**src/rtl/repeat_count_sequencer.sv**
```systemverilog
// Repeat-each-value counter controller: steps cnt 0..limit, holding each value rpt_cfg valid cycles.
// Optional RPT_AUTO_RESTART_EN: DONE restarts the run directly instead of returning to IDLE.
module repeat_count_sequencer #(
  parameter int CNT_W      = 2,
  parameter int RPT_W      = 3,
  parameter int DEF_REPEAT = 5,
  parameter int DEF_LIMIT  = 3
) (
  input  logic             clk,
  input  logic             rst,
  input  logic             cfg_valid,
  output logic             cfg_ready,
  input  logic [RPT_W-1:0] cfg_repeat,
  input  logic [CNT_W-1:0] cfg_limit,
  output logic             cfg_err,
  input  logic             start,
  input  logic             pause,
  input  logic             abort,
  output logic [CNT_W-1:0] cnt,
  output logic             cnt_valid,
  output logic             busy,
  output logic             done
);

  typedef enum logic [1:0] {S_IDLE, S_RUN, S_HOLD, S_DONE} state_t;

  localparam logic [RPT_W-1:0] REP_ONE = RPT_W'(1);
  localparam logic [RPT_W-1:0] RPT_DEF = RPT_W'(DEF_REPEAT);
  localparam logic [CNT_W-1:0] LIM_DEF = CNT_W'(DEF_LIMIT);
  localparam logic [CNT_W-1:0] CNT_ONE = CNT_W'(1);

  state_t           state_q, state_d;
  logic [CNT_W-1:0] cnt_q, cnt_d;
  logic [RPT_W-1:0] rep_q, rep_d;
  logic [RPT_W-1:0] rpt_cfg_q, rpt_cfg_d;
  logic [CNT_W-1:0] lim_cfg_q, lim_cfg_d;
  logic             cnt_valid_q, cnt_valid_d;
  logic             busy_q, busy_d;
  logic             done_q, done_d;
  logic             cfg_err_q, cfg_err_d;
  logic             cfg_ready_q, cfg_ready_d;
  logic             cfg_accept;
  logic             rep_last;
  logic             last_elem;

  always_comb begin
    state_d    = state_q;
    cnt_d      = cnt_q;
    rep_d      = rep_q;
    rpt_cfg_d  = rpt_cfg_q;
    lim_cfg_d  = lim_cfg_q;
    cfg_err_d  = 1'b0;
    cfg_accept = cfg_valid && (state_q == S_IDLE);
    rep_last   = (rep_q == rpt_cfg_q);
    last_elem  = rep_last && (cnt_q == lim_cfg_q);

    if (cfg_accept) begin
      lim_cfg_d = cfg_limit;
      if (cfg_repeat == '0) begin
        rpt_cfg_d = REP_ONE;
        cfg_err_d = 1'b1;
      end else begin
        rpt_cfg_d = cfg_repeat;
      end
    end

    case (state_q)
      S_IDLE: begin
        cnt_d = '0;
        rep_d = REP_ONE;
        if (start && !abort) state_d = S_RUN;
      end
      S_RUN: begin
        if (abort) begin
          state_d = S_IDLE;
          cnt_d   = '0;
          rep_d   = REP_ONE;
        end else if (last_elem) begin
          // Completion wins over pause: the final element has already been emitted.
          state_d = S_DONE;
        end else begin
          // The element shown this cycle is consumed even when pausing, so HOLD
          // parks on the next element and resume neither drops nor repeats one.
          if (rep_last) begin
            rep_d = REP_ONE;
            cnt_d = cnt_q + CNT_ONE;
          end else begin
            rep_d = rep_q + REP_ONE;
          end
          if (pause) state_d = S_HOLD;
        end
      end
      S_HOLD: begin
        if (abort) begin
          state_d = S_IDLE;
          cnt_d   = '0;
          rep_d   = REP_ONE;
        end else if (!pause) begin
          state_d = S_RUN;
        end
      end
      S_DONE: begin
        cnt_d = '0;
        rep_d = REP_ONE;
        if (abort) begin
          state_d = S_IDLE;
        end else begin
`ifdef RPT_AUTO_RESTART_EN
          state_d = S_RUN;
`else
          state_d = S_IDLE;
`endif
        end
      end
      default: begin
        state_d = S_IDLE;
        cnt_d   = '0;
        rep_d   = REP_ONE;
      end
    endcase

    // Status outputs are registered copies of what the next state implies.
    cnt_valid_d = (state_d == S_RUN);
    busy_d      = (state_d != S_IDLE);
    done_d      = (state_d == S_DONE);
    cfg_ready_d = (state_d == S_IDLE);
  end

  always_ff @(posedge clk) begin
    if (rst) begin
      state_q     <= S_IDLE;
      cnt_q       <= '0;
      rep_q       <= REP_ONE;
      rpt_cfg_q   <= RPT_DEF;
      lim_cfg_q   <= LIM_DEF;
      cnt_valid_q <= 1'b0;
      busy_q      <= 1'b0;
      done_q      <= 1'b0;
      cfg_err_q   <= 1'b0;
      cfg_ready_q <= 1'b1;
    end else begin
      state_q     <= state_d;
      cnt_q       <= cnt_d;
      rep_q       <= rep_d;
      rpt_cfg_q   <= rpt_cfg_d;
      lim_cfg_q   <= lim_cfg_d;
      cnt_valid_q <= cnt_valid_d;
      busy_q      <= busy_d;
      done_q      <= done_d;
      cfg_err_q   <= cfg_err_d;
      cfg_ready_q <= cfg_ready_d;
    end
  end

  assign cnt       = cnt_q;
  assign cnt_valid = cnt_valid_q;
  assign busy      = busy_q;
  assign done      = done_q;
  assign cfg_err   = cfg_err_q;
  assign cfg_ready = cfg_ready_q;

endmodule

```
**config.mk**
```make
export PLATFORM = ihp-sg13g2
export DESIGN_NAME = repeat_count_sequencer
export DESIGN_NICKNAME = d
export VERILOG_FILES = /design/src/rtl/repeat_count_sequencer.sv
export SDC_FILE = /design/constraint.sdc
export NUM_CORES = 1
export LEC_CHECK = 0
export ABC_AREA = 0
export BUFFER_PORTS_ARGS = -buffer_cell sg13g2_buf_2
export CORE_AREA = 24 24 87 90
export CTS_CLUSTER_SIZE = 4
export DETAILED_ROUTE_END_ITERATION = 12
export DIE_AREA = 0 0 111 114
export GPL_TIMING_DRIVEN = 1
export MAX_ROUTING_LAYER = Metal4
export PLACE_DENSITY = 0.68
export SLEW_MARGIN = 20
export SYNTH_ARGS = -nofsm -noshare
export SYNTH_HDL_FRONTEND = slang
export SYNTH_SLANG_ARGS = --single-unit
export TNS_END_PERCENT = 20
```
**constraint.sdc**
```tcl
create_clock -name clk -period 1.2 [get_ports clk]
set_clock_uncertainty 0.2 [all_clocks]
set_input_delay 0.24 -clock clk [delete_from_list [all_inputs] [get_ports clk]]
set_output_delay 0.24 -clock clk [all_outputs]
set_load 0.01 [all_outputs]
```
==> results.cfg, run 1 <==
[routing]
route.detailed.wl_per_inst_um = 19.3
wl_metal2_um = 1590
wl_um = 2980
routed_length_on_metal4_um = 42
vias = 796
dr.pass1.iters = 6
routed-wl-metal3_um = 1350
post-route-drc-count = 0
drtAntennaViolNets = 0
detail_route.iter0.violations = 114
post_drt_via_cell_ratio = 5.17

[critical_path]
worst-setup-path-type = reg -> reg
type_of_element_launching_the_critical_path = flip-flop
worst-path-max-fanout = 5
critPathCaptureType = flip-flop
worst_ep_arrival_time_ps = 1050
reg2reg_from = rpt_cfg_q[0]
worst-endpoint-required_ps = 1070
crit_start = rpt_cfg_q[0]
setup.reg_to_reg.worst_slack_ps = 10

[worst_hold_path]
hold_start = cfg_repeat[1]
hp-class = in -> reg

[power]
power_frac_comb_pct = 9.0
internal-power_mw = 0.902
ir_worst_vdd_uv = 3420
p_sw_share_pct = 17.3
share_seq_of_total_power_pct = 71.1
power.static_leakage_nw = 116
proportion_of_power_drawn_by_the_clock_network_pct = 19.9
p_sw_mw = 0.189
design_power_total_mw = 1.09
powerDensity_mw_per_mm2 = 536

[finish]
ratio_of_cells_with_drive_above_1_in_the_final_layout_pct = 20.8
area_growth_pct = 28.5
final_cell_area_sq_mm = 0.00204
nNetsFinal = 164
diodes = 0

[sta]
finalSetupViolations = 0
timing_max_transition_violations_final = 0
finalCritPeriodShare_pct = 99.0
max_fanout_violation_count = 0
grt_setup_unrepaired = true
report.final.hold_viol_count = 0
period_needed_ps = 1190
slew_headroom_pct = 91.1
timing.fmax_mhz = 842
tightest_slew_ps = 222

[floorplan]
floorplan.die.height_um = 114
fp-row-count = 16
initial_util_pct = 41.7
design.die.area_sq_mm = 0.0127
core_region_area_sq_mm = 0.00380
floorplan.die.width_um = 111
ioPinCount = 18
tap_cell_count = 0

[place]
portBuffers = 17
detail_placement_hpwl_um = 2310
dpl-instance-area_sq_mm = 0.00191
place.gp.congestion = 0.608

[clock_tree]
cts_hold_repair.buffers = 0
cts-buffers-inserted = 5
cts.reportedPaths.clkPinSlew_ps = 50
maximum_buffer_depth_of_the_clock_tree = 2
h-tree-depth = 2
numClockSinks = 17
clkLatencyLatePin_ps = 190
cts_tree = done
clk_root_buffer_cell = sg13g2_buf_2

[synth]
ys_seq_elements = 17
seq_area_frac_synth_pct = 52.6
synth_warnings = 1
ys_types = 25
synth_area_sq_mm = 0.00158
most_frequently_used_flop_master_after_synthesis = sg13g2_dfrbpq_1
synth_area_leader = sg13g2_dfrbpq_1
synthesis.instances = 99
syn_avg_cell_area_sq_um = 16.0
netlist_top_cells_area = sg13g2_dfrbpq_1, sg13g2_a21oi_1, sg13g2_nor2_1
synth_top_area_share_pct = 52.6

[grt]
grt_max_degree = 9
grt.overflow.total = 0
grt_usage_pct = 4.81
grt_pass1_vias = 806
initial_antenna_violation_count = 0
grt_first_pass_wirelength_um = 4590

[job]
drv_cap = 0

[status]
outcome = completed
per-stage QoR:
step                      setup WS, ps  hold slack, ps  cells  utilization (%)  setup TNS [ps]
final                             12.4            26.5    154             53.5               0
after global routing             -50.4            6.85    154             53.5            -287
after detailed placement          5.07             110    139             50.1               0
after global placement            41.6             105    139             50.1               0
after floorplan                   53.9            91.2    115                -               0
after CTS                         13.2            19.2    148             52.0               0
routing by layer:
| metal | track usage (%) | part of all wire (%) | up-vias |
|---|---|---|---|
| Metal3 | 5.51 | 45 | 14 |
| Metal5 | - | 0 | - |
| Metal1 | - | - | 438 |
| Metal4 | 0 | 1.4 | 0 |
| Metal2 | 8.68 | 53 | 344 |
cells in the mapped netlist (2+ instances only):
| cell type | count |
|---|---|
| sg13g2_dfrbpq_1 | 17 |
| sg13g2_a21oi_1 | 11 |
| sg13g2_nor2_1 | 10 |
| sg13g2_inv_1 | 9 |
| sg13g2_nand2_1 | 7 |
| sg13g2_o21ai_1 | 7 |
| sg13g2_nand2b_1 | 5 |
| sg13g2_nand3_1 | 4 |
| sg13g2_nor3_1 | 3 |
| sg13g2_xor2_1 | 3 |
| sg13g2_a22oi_1 | 2 |
| sg13g2_and2_1 | 2 |
| sg13g2_buf_1 | 2 |
| sg13g2_nand4_1 | 2 |
| sg13g2_nor2b_2 | 2 |
| sg13g2_nor3_2 | 2 |
| sg13g2_or2_1 | 2 |
| sg13g2_xnor2_1 | 2 |
state kept, by name, summed over array words and instances (netlist names):
signal	flops
busy	1
cfg_err	1
cfg_ready	1
cnt	2
cnt_valid	1
done	1
lim_cfg_q	2
rep_q	3
rpt_cfg_q	3
state_q	2
power by group through the flow:
| stage | Clock, mW | Sequential, mW | Combinational (mW) |
|---|---|---|---|
| finish | 0.217 | 0.776 | 0.0979 |
| global route | 0.253 | 0.775 | 0.110 |
| CTS | 0.228 | 0.774 | 0.0902 |
| detailed placement | 0 | 0.786 | 0.0890 |
| global placement | 0 | 0.785 | 0.0873 |
| floorplan | 0 | 0.786 | 0.0546 |
cell families (layout without fill, tap and decap cells):
kind of cell / after synthesis / after routing / share of synthesized area [%]
AO/OA/AOI/OAI: 21 / 21 / 12.5
XOR/XNOR: 5 / 5 / 4.58
buffers and inverters: 11 / 50 / 4.01
flip-flops: 17 / 17 / 52.6
other: 1 / 17 / 0.458
AND/OR/NAND/NOR: 44 / 44 / 25.9
worst paths after layout:
path                                      to  cells after the start
worst max-delay path              state_q[1]                      6
worst min-delay path            rpt_cfg_q[1]                      3
worst max register to register    state_q[1]                      6
worst min register to register  rpt_cfg_q[1]                      2
area by class of cell:
class                           count  area, sq um
Sequential cell                    17          836
Multi-Input combinational cell     70          691
Clock buffer                        5         45.4
Clock inverter                      3         16.3
Fill cell                         236         1770
Inverter                            9         49.0
Tie cell                           17          123
Timing Repair Buffer               33          274
layout by cell type, fill, tap and decap left out, types with 3 or more instances in the layout:
master,netlist,layout
sg13g2_nand2_1,7,7
sg13g2_inv_1,9,12
sg13g2_buf_1,2,14
sg13g2_a21oi_1,11,10
sg13g2_tiehi,1,17
sg13g2_nor3_1,3,3
sg13g2_o21ai_1,7,7
sg13g2_nor2_1,10,10
sg13g2_nand2b_1,5,4
sg13g2_xor2_1,3,3
sg13g2_nand3_1,4,4
sg13g2_buf_2,0,24
sg13g2_dfrbpq_1,17,15
critical path, cell delays in order (launching register included):
cell	delay (ps)
sg13g2_dfrbpq_2	200
sg13g2_xor2_1	120
sg13g2_nor3_2	150
sg13g2_buf_2	130
sg13g2_nand4_1	90
sg13g2_buf_2	120
sg13g2_a21oi_1	60
timing repair:
| action | CTS | global route |
|---|---|---|
| setup buffers | 1 | 6 |
| endpoints found under the setup margin | 3 | 8 |
| resized for setup | 1 | 4 |
| pin swaps | 0 | 3 |
| cloned | 0 | 0 |
Note: power is estimated with default switching activity, not from simulation.
==> inputs of run 2 (changes only) <==
CAP_MARGIN = 0   (was default)
CORE_AREA = 18 18 81 84   (was 24 24 87 90)
DIE_AREA = 0 0 99 102   (was 0 0 111 114)
==> run 2 against run 1 <==
Effect of this change:
- via count decreased by 2.4%
- critical path type unchanged
- highest routed layer unchanged
- critical endpoint is now state_q[0]
- combinational power about the same
- global-route usage increased by 0.72 points
- die area decreased by 20%
==> results.cfg, run 2 (synthesis results as in run 1) <==
[status]
outcome = completed

[power]
ir_worst_vdd_uv = 5480
powerDensity_mw_per_mm2 = 537
design_power_total_mw = 1.09
power.static_leakage_nw = 130

[place]
portBuffers = 17
place.gp.congestion = 0.594
detail_placement_hpwl_um = 2100
dp.cells = 139

[finish]
top_regs = rep_q (3), rpt_cfg_q (3)
area_growth_pct = 28.2
ratio_of_cells_with_drive_above_1_in_the_final_layout_pct = 19.7
post_layout_nonfiller_instances = 152
final_core_utilization_pct = 50.6
nNetsFinal = 162
final_cell_mix = sg13g2_buf_2, sg13g2_tiehi, sg13g2_dfrbpq_1
diodes = 0
layout.cells.most_common = sg13g2_buf_2

[sta]
finalSetupViolations = 0
grt_setup_unrepaired = true
timing.fmax_mhz = 856
report.final.hold_viol_count = 0
slew_headroom_pct = 90.7
hold-worst-slack_ps = 23.3
period_needed_ps = 1170
finalCritPeriodShare_pct = 97.4
max_fanout_violation_count = 0
tightest_slew_ps = 232
finalSetupTns_ps = 0
timing_max_transition_violations_final = 0

[critical_path]
timing.critical_path.cells = xor2_1 > nor3_2 > buf_2 > nand4_1 > a21oi_1
reg2reg_from = rep_q[0]
critPathCaptureType = flip-flop
timing.critical_path.buf_inv = 1
worst-path-max-fanout = 5
critPathSlowestCell = sg13g2_dfrbpq_2
crit_family = simple AND/OR/NAND/NOR gates
worst_ep_arrival_time_ps = 1030
crit_start = rep_q[0]
worst-setup-path-type = reg -> reg
type_of_element_launching_the_critical_path = flip-flop
largest_stage_delay_on_the_critical_path_ps = 200
worst-endpoint-required_ps = 1060

[grt]
grt_pass1_vias = 738
grt_first_pass_wirelength_um = 4270
grt_max_degree = 9
grt.overflow.total = 0
initial_antenna_violation_count = 0
grt_usage_pct = 5.53

[routing]
detail_route.iter0.violations = 51
post-route-drc-count = 0
vias = 777
dr.pass1.iters = 4
routed-wl-metal3_um = 1230
drtAntennaViolNets = 0
post_drt_via_cell_ratio = 5.11
wl_um = 2740
route.detailed.wl_per_inst_um = 18.0
routed_length_on_metal4_um = 109
wl_metal2_um = 1390

[floorplan]
design.die.area_sq_mm = 0.0101
initial_util_pct = 39.5
ioPinCount = 18
floorplan.die.width_um = 99
fp-row-count = 17
core_region_area_sq_mm = 0.00401
tap_cell_count = 0
floorplan.die.height_um = 102

[clock_tree]
maximum_buffer_depth_of_the_clock_tree = 2
cts_tree = done
cts.reportedPaths.clkPinSlew_ps = 60
numClockSinks = 17
h-tree-depth = 2
clkLatencyLatePin_ps = 190
clk_root_buffer_cell = sg13g2_buf_2
cts-buffers-inserted = 5

[worst_hold_path]
hold_start = cfg_repeat[1]
hp-class = in -> reg

[job]
drv_cap = 0
==> run 2: cell count changes in the layout (fill, tap and decap cells not counted), sizes merged <==
cell	delta
buf	-4
dlygate4sd3	+2
==> run 2: worst paths after layout <==
| kind | endpoint | slack (ps) | depth (start not counted) |
|---|---|---|---|
| max | state_q[0] | 30 | 5 |
| min reg2reg | rpt_cfg_q[1] | 120 | 2 |
| max reg2reg | state_q[0] | 30 | 5 |
| min | rpt_cfg_q[1] | 20 | 3 |
==> run 2: power breakdown <==
group	total [mW]	internal (mW)	switching, mW
logic	0.0976	0.0466	0.0510
registers	0.775	0.767	0.00746
clock network	0.219	0.0901	0.128
total	1.09	0.904	0.187
==> run 2: per-layer routing <==
metal	share of wire, %	track usage [%]
Metal5	0	-
Metal4	4.0	0
Metal3	45	6.21
Metal2	51	10.2
==> run 2: final cells by class <==
cell class / instances / area [sq um]
fill: 241 / 1980
sequential: 17 / 835
multi-input combinational: 70 / 686
timing repair buffer: 31 / 276
tie: 17 / 123
inverter: 9 / 49.0
clock buffer: 5 / 45.4
clock inverter: 3 / 16.3
==> run 2: per-stage QoR <==
| step | cell area, sq um | setup slack, ps |
|---|---|---|
| 6_report | 2030 | 31.3 |
| 4_1_cts | 1970 | 18.9 |
| 3_5_place_dp | 1910 | 17.8 |
| 3_3_place_gp | 1910 | 52.8 |
| 2_1_floorplan | 1700 | 53.9 |
| 5_1_grt | 2030 | -38.5 |
==> run 2: worst min-delay path, cell delays in order <==
cell and delay, ps:
sg13g2_buf_2 60, sg13g2_nand2_1 30, sg13g2_a21oi_1 50
==> run 2: repair_timing <==
action | 4_1_cts | 5_1_grt
setup buffers | 0 | 3
hold endpoints to repair | 0 | 1
pin swaps | 0 | 3
resized for setup | 1 | 3
hold buffers | 0 | 2
endpoints found under the setup margin | 2 | 9
==> inputs of run 3 (changes only) <==
PLACE_DENSITY = default   (was 0.68)
==> run 3 against run 2 <==
Effect of this change:
- clock-buffer cell count did not move
- worst hold slack got worse by 0.53 ps
- critical path depth is 1 higher
- clock power is essentially flat
- maximum frequency is 1.9% higher
- design area fell by 0.63%
- total power is 0.27% lower
- die area unchanged
- worst setup slack better by 21 ps
- critical endpoint is now rep_q[2]
- highest routed layer unchanged
==> results.cfg, run 3 (synthesis results as in run 1) <==
[clock_tree]
cts-buffers-inserted = 5
clk_root_buffer_cell = sg13g2_buf_2
cts_tree = done
cts.reportedPaths.clkPinSlew_ps = 50
numClockSinks = 17
clkLatencyLatePin_ps = 190
h-tree-depth = 2
maximum_buffer_depth_of_the_clock_tree = 2

[critical_path]
worst-endpoint-required_ps = 1060
crit_family = simple AND/OR/NAND/NOR gates
worst_ep_arrival_time_ps = 1010
timing.critical_path.buf_inv = 1
type_of_element_launching_the_critical_path = flip-flop
worst-setup-path-type = reg -> reg
critPathCaptureType = flip-flop
largest_stage_delay_on_the_critical_path_ps = 200
timing.critical_path.cells = xor2_1 > nor3_2 > buf_1 > nor3_1 > or3_1 > a21oi_1
critPathSlowestCell = sg13g2_dfrbpq_2
worst-path-max-fanout = 3

[floorplan]
fp-row-count = 17
design.die.area_sq_mm = 0.0101
tap_cell_count = 0
ioPinCount = 18
initial_util_pct = 39.5
core_region_area_sq_mm = 0.00401
floorplan.die.height_um = 102
floorplan.die.width_um = 99

[finish]
layout.cells.most_common = sg13g2_buf_2
diodes = 0
fill_cells = 250
area_growth_pct = 27.4
top_regs = rep_q (3), rpt_cfg_q (3)
final_cell_mix = sg13g2_buf_2, sg13g2_tiehi, sg13g2_dfrbpq_1
post_layout_nonfiller_instances = 150
final_core_utilization_pct = 50.3
ratio_of_cells_with_drive_above_1_in_the_final_layout_pct = 20.7
nNetsFinal = 160

[routing]
post_drt_via_cell_ratio = 5.05
post-route-drc-count = 0
detail_route.iter0.violations = 50
dr.pass1.iters = 4
wl_metal2_um = 1460
wl_um = 2740
drtAntennaViolNets = 0
routed_length_on_metal4_um = 106
route.detailed.wl_per_inst_um = 18.3
routed-wl-metal3_um = 1170
vias = 758

[sta]
finalSetupViolations = 0
grt_setup_unrepaired = true
period_needed_ps = 1150
max_fanout_violation_count = 0
timing_max_transition_violations_final = 0
slew_headroom_pct = 91.1
tightest_slew_ps = 223
timing.fmax_mhz = 872
finalCritPeriodShare_pct = 95.6
report.final.hold_viol_count = 0

[place]
detail_placement_hpwl_um = 2130
place.gp.congestion = 0.607
dp.cells = 138
portBuffers = 17

[grt]
grt_pass1_vias = 751
initial_antenna_violation_count = 0
grt_first_pass_wirelength_um = 4490
grt.overflow.total = 0
grt_max_degree = 9
grt_usage_pct = 5.87

[status]
outcome = completed

[power]
ir_worst_vdd_uv = 9170
powerDensity_mw_per_mm2 = 539
power.static_leakage_nw = 130
design_power_total_mw = 1.09

[job]
drv_cap = 0

[worst_hold_path]
hp-class = in -> reg
[run 3: worst register-to-register path, stage delays in order (launching register included)]
cell	delay [ps]
sg13g2_dfrbpq_2	200
sg13g2_xor2_1	110
sg13g2_nor3_2	140
sg13g2_buf_1	110
sg13g2_nor3_1	50
sg13g2_or3_1	150
sg13g2_a21oi_1	70
[run 3: power by group]
part	switching, mW	internal (mW)
clock	0.127	0.0901
combinational	0.0507	0.0450
sequential	0.00748	0.768
total	0.185	0.903
[run 3: per-layer routing]
metal | track usage [%] | up-vias | part of all wire [%]
Metal1 | - | 427 | -
Metal2 | 11.4 | 312 | 53
Metal3 | 6.13 | 19 | 43
Metal4 | 0 | 0 | 3.9
Metal5 | - | - | 0
[run 3: area by class of cell]
cell class	count	area [sq um]	area share, %
multi-input cells	70	686	34.0
clock inverters	3	16.3	0.809
flip-flops and latches	17	835	41.4
clock buffers	5	45.4	2.25
repair buffers	29	263	13.0
inverters	9	49.0	2.43
tie cells	17	123	6.12
[run 3: stage by stage]
| stage | TNS [ps] | hold slack, ps | setup slack, ps | instance area (sq um) |
|---|---|---|---|---|
| floorplan | 0 | 91.2 | 53.9 | 1700 |
| global placement | 0 | 104 | 45.6 | 1900 |
| detailed placement | 0 | 104 | 8.32 | 1900 |
| CTS | 0 | 0.517 | 26.2 | 1960 |
| global route | -139 | 6.30 | -31.0 | 2020 |
| finish | 0 | 22.8 | 52.7 | 2020 |
[run 3: repair_timing]
action / 4_1_cts / 5_1_grt
pin swaps: 0 / 6
setup buffers: 0 / 2
hold buffers: 0 / 2
endpoints found under the hold margin: 0 / 1
resized for setup: 1 / 4
endpoints found under the setup margin: 1 / 9
[run 3: path summary, 6_finish.rpt]
check                              startpoint            to  slack [ps]  cells after the start
worst max-delay path                 rep_q[0]      rep_q[2]          50                      6
worst min-delay path            cfg_repeat[1]  rpt_cfg_q[1]          20                      3
worst max register to register       rep_q[0]      rep_q[2]          50                      6
worst min register to register   rpt_cfg_q[1]  rpt_cfg_q[1]         120                      2
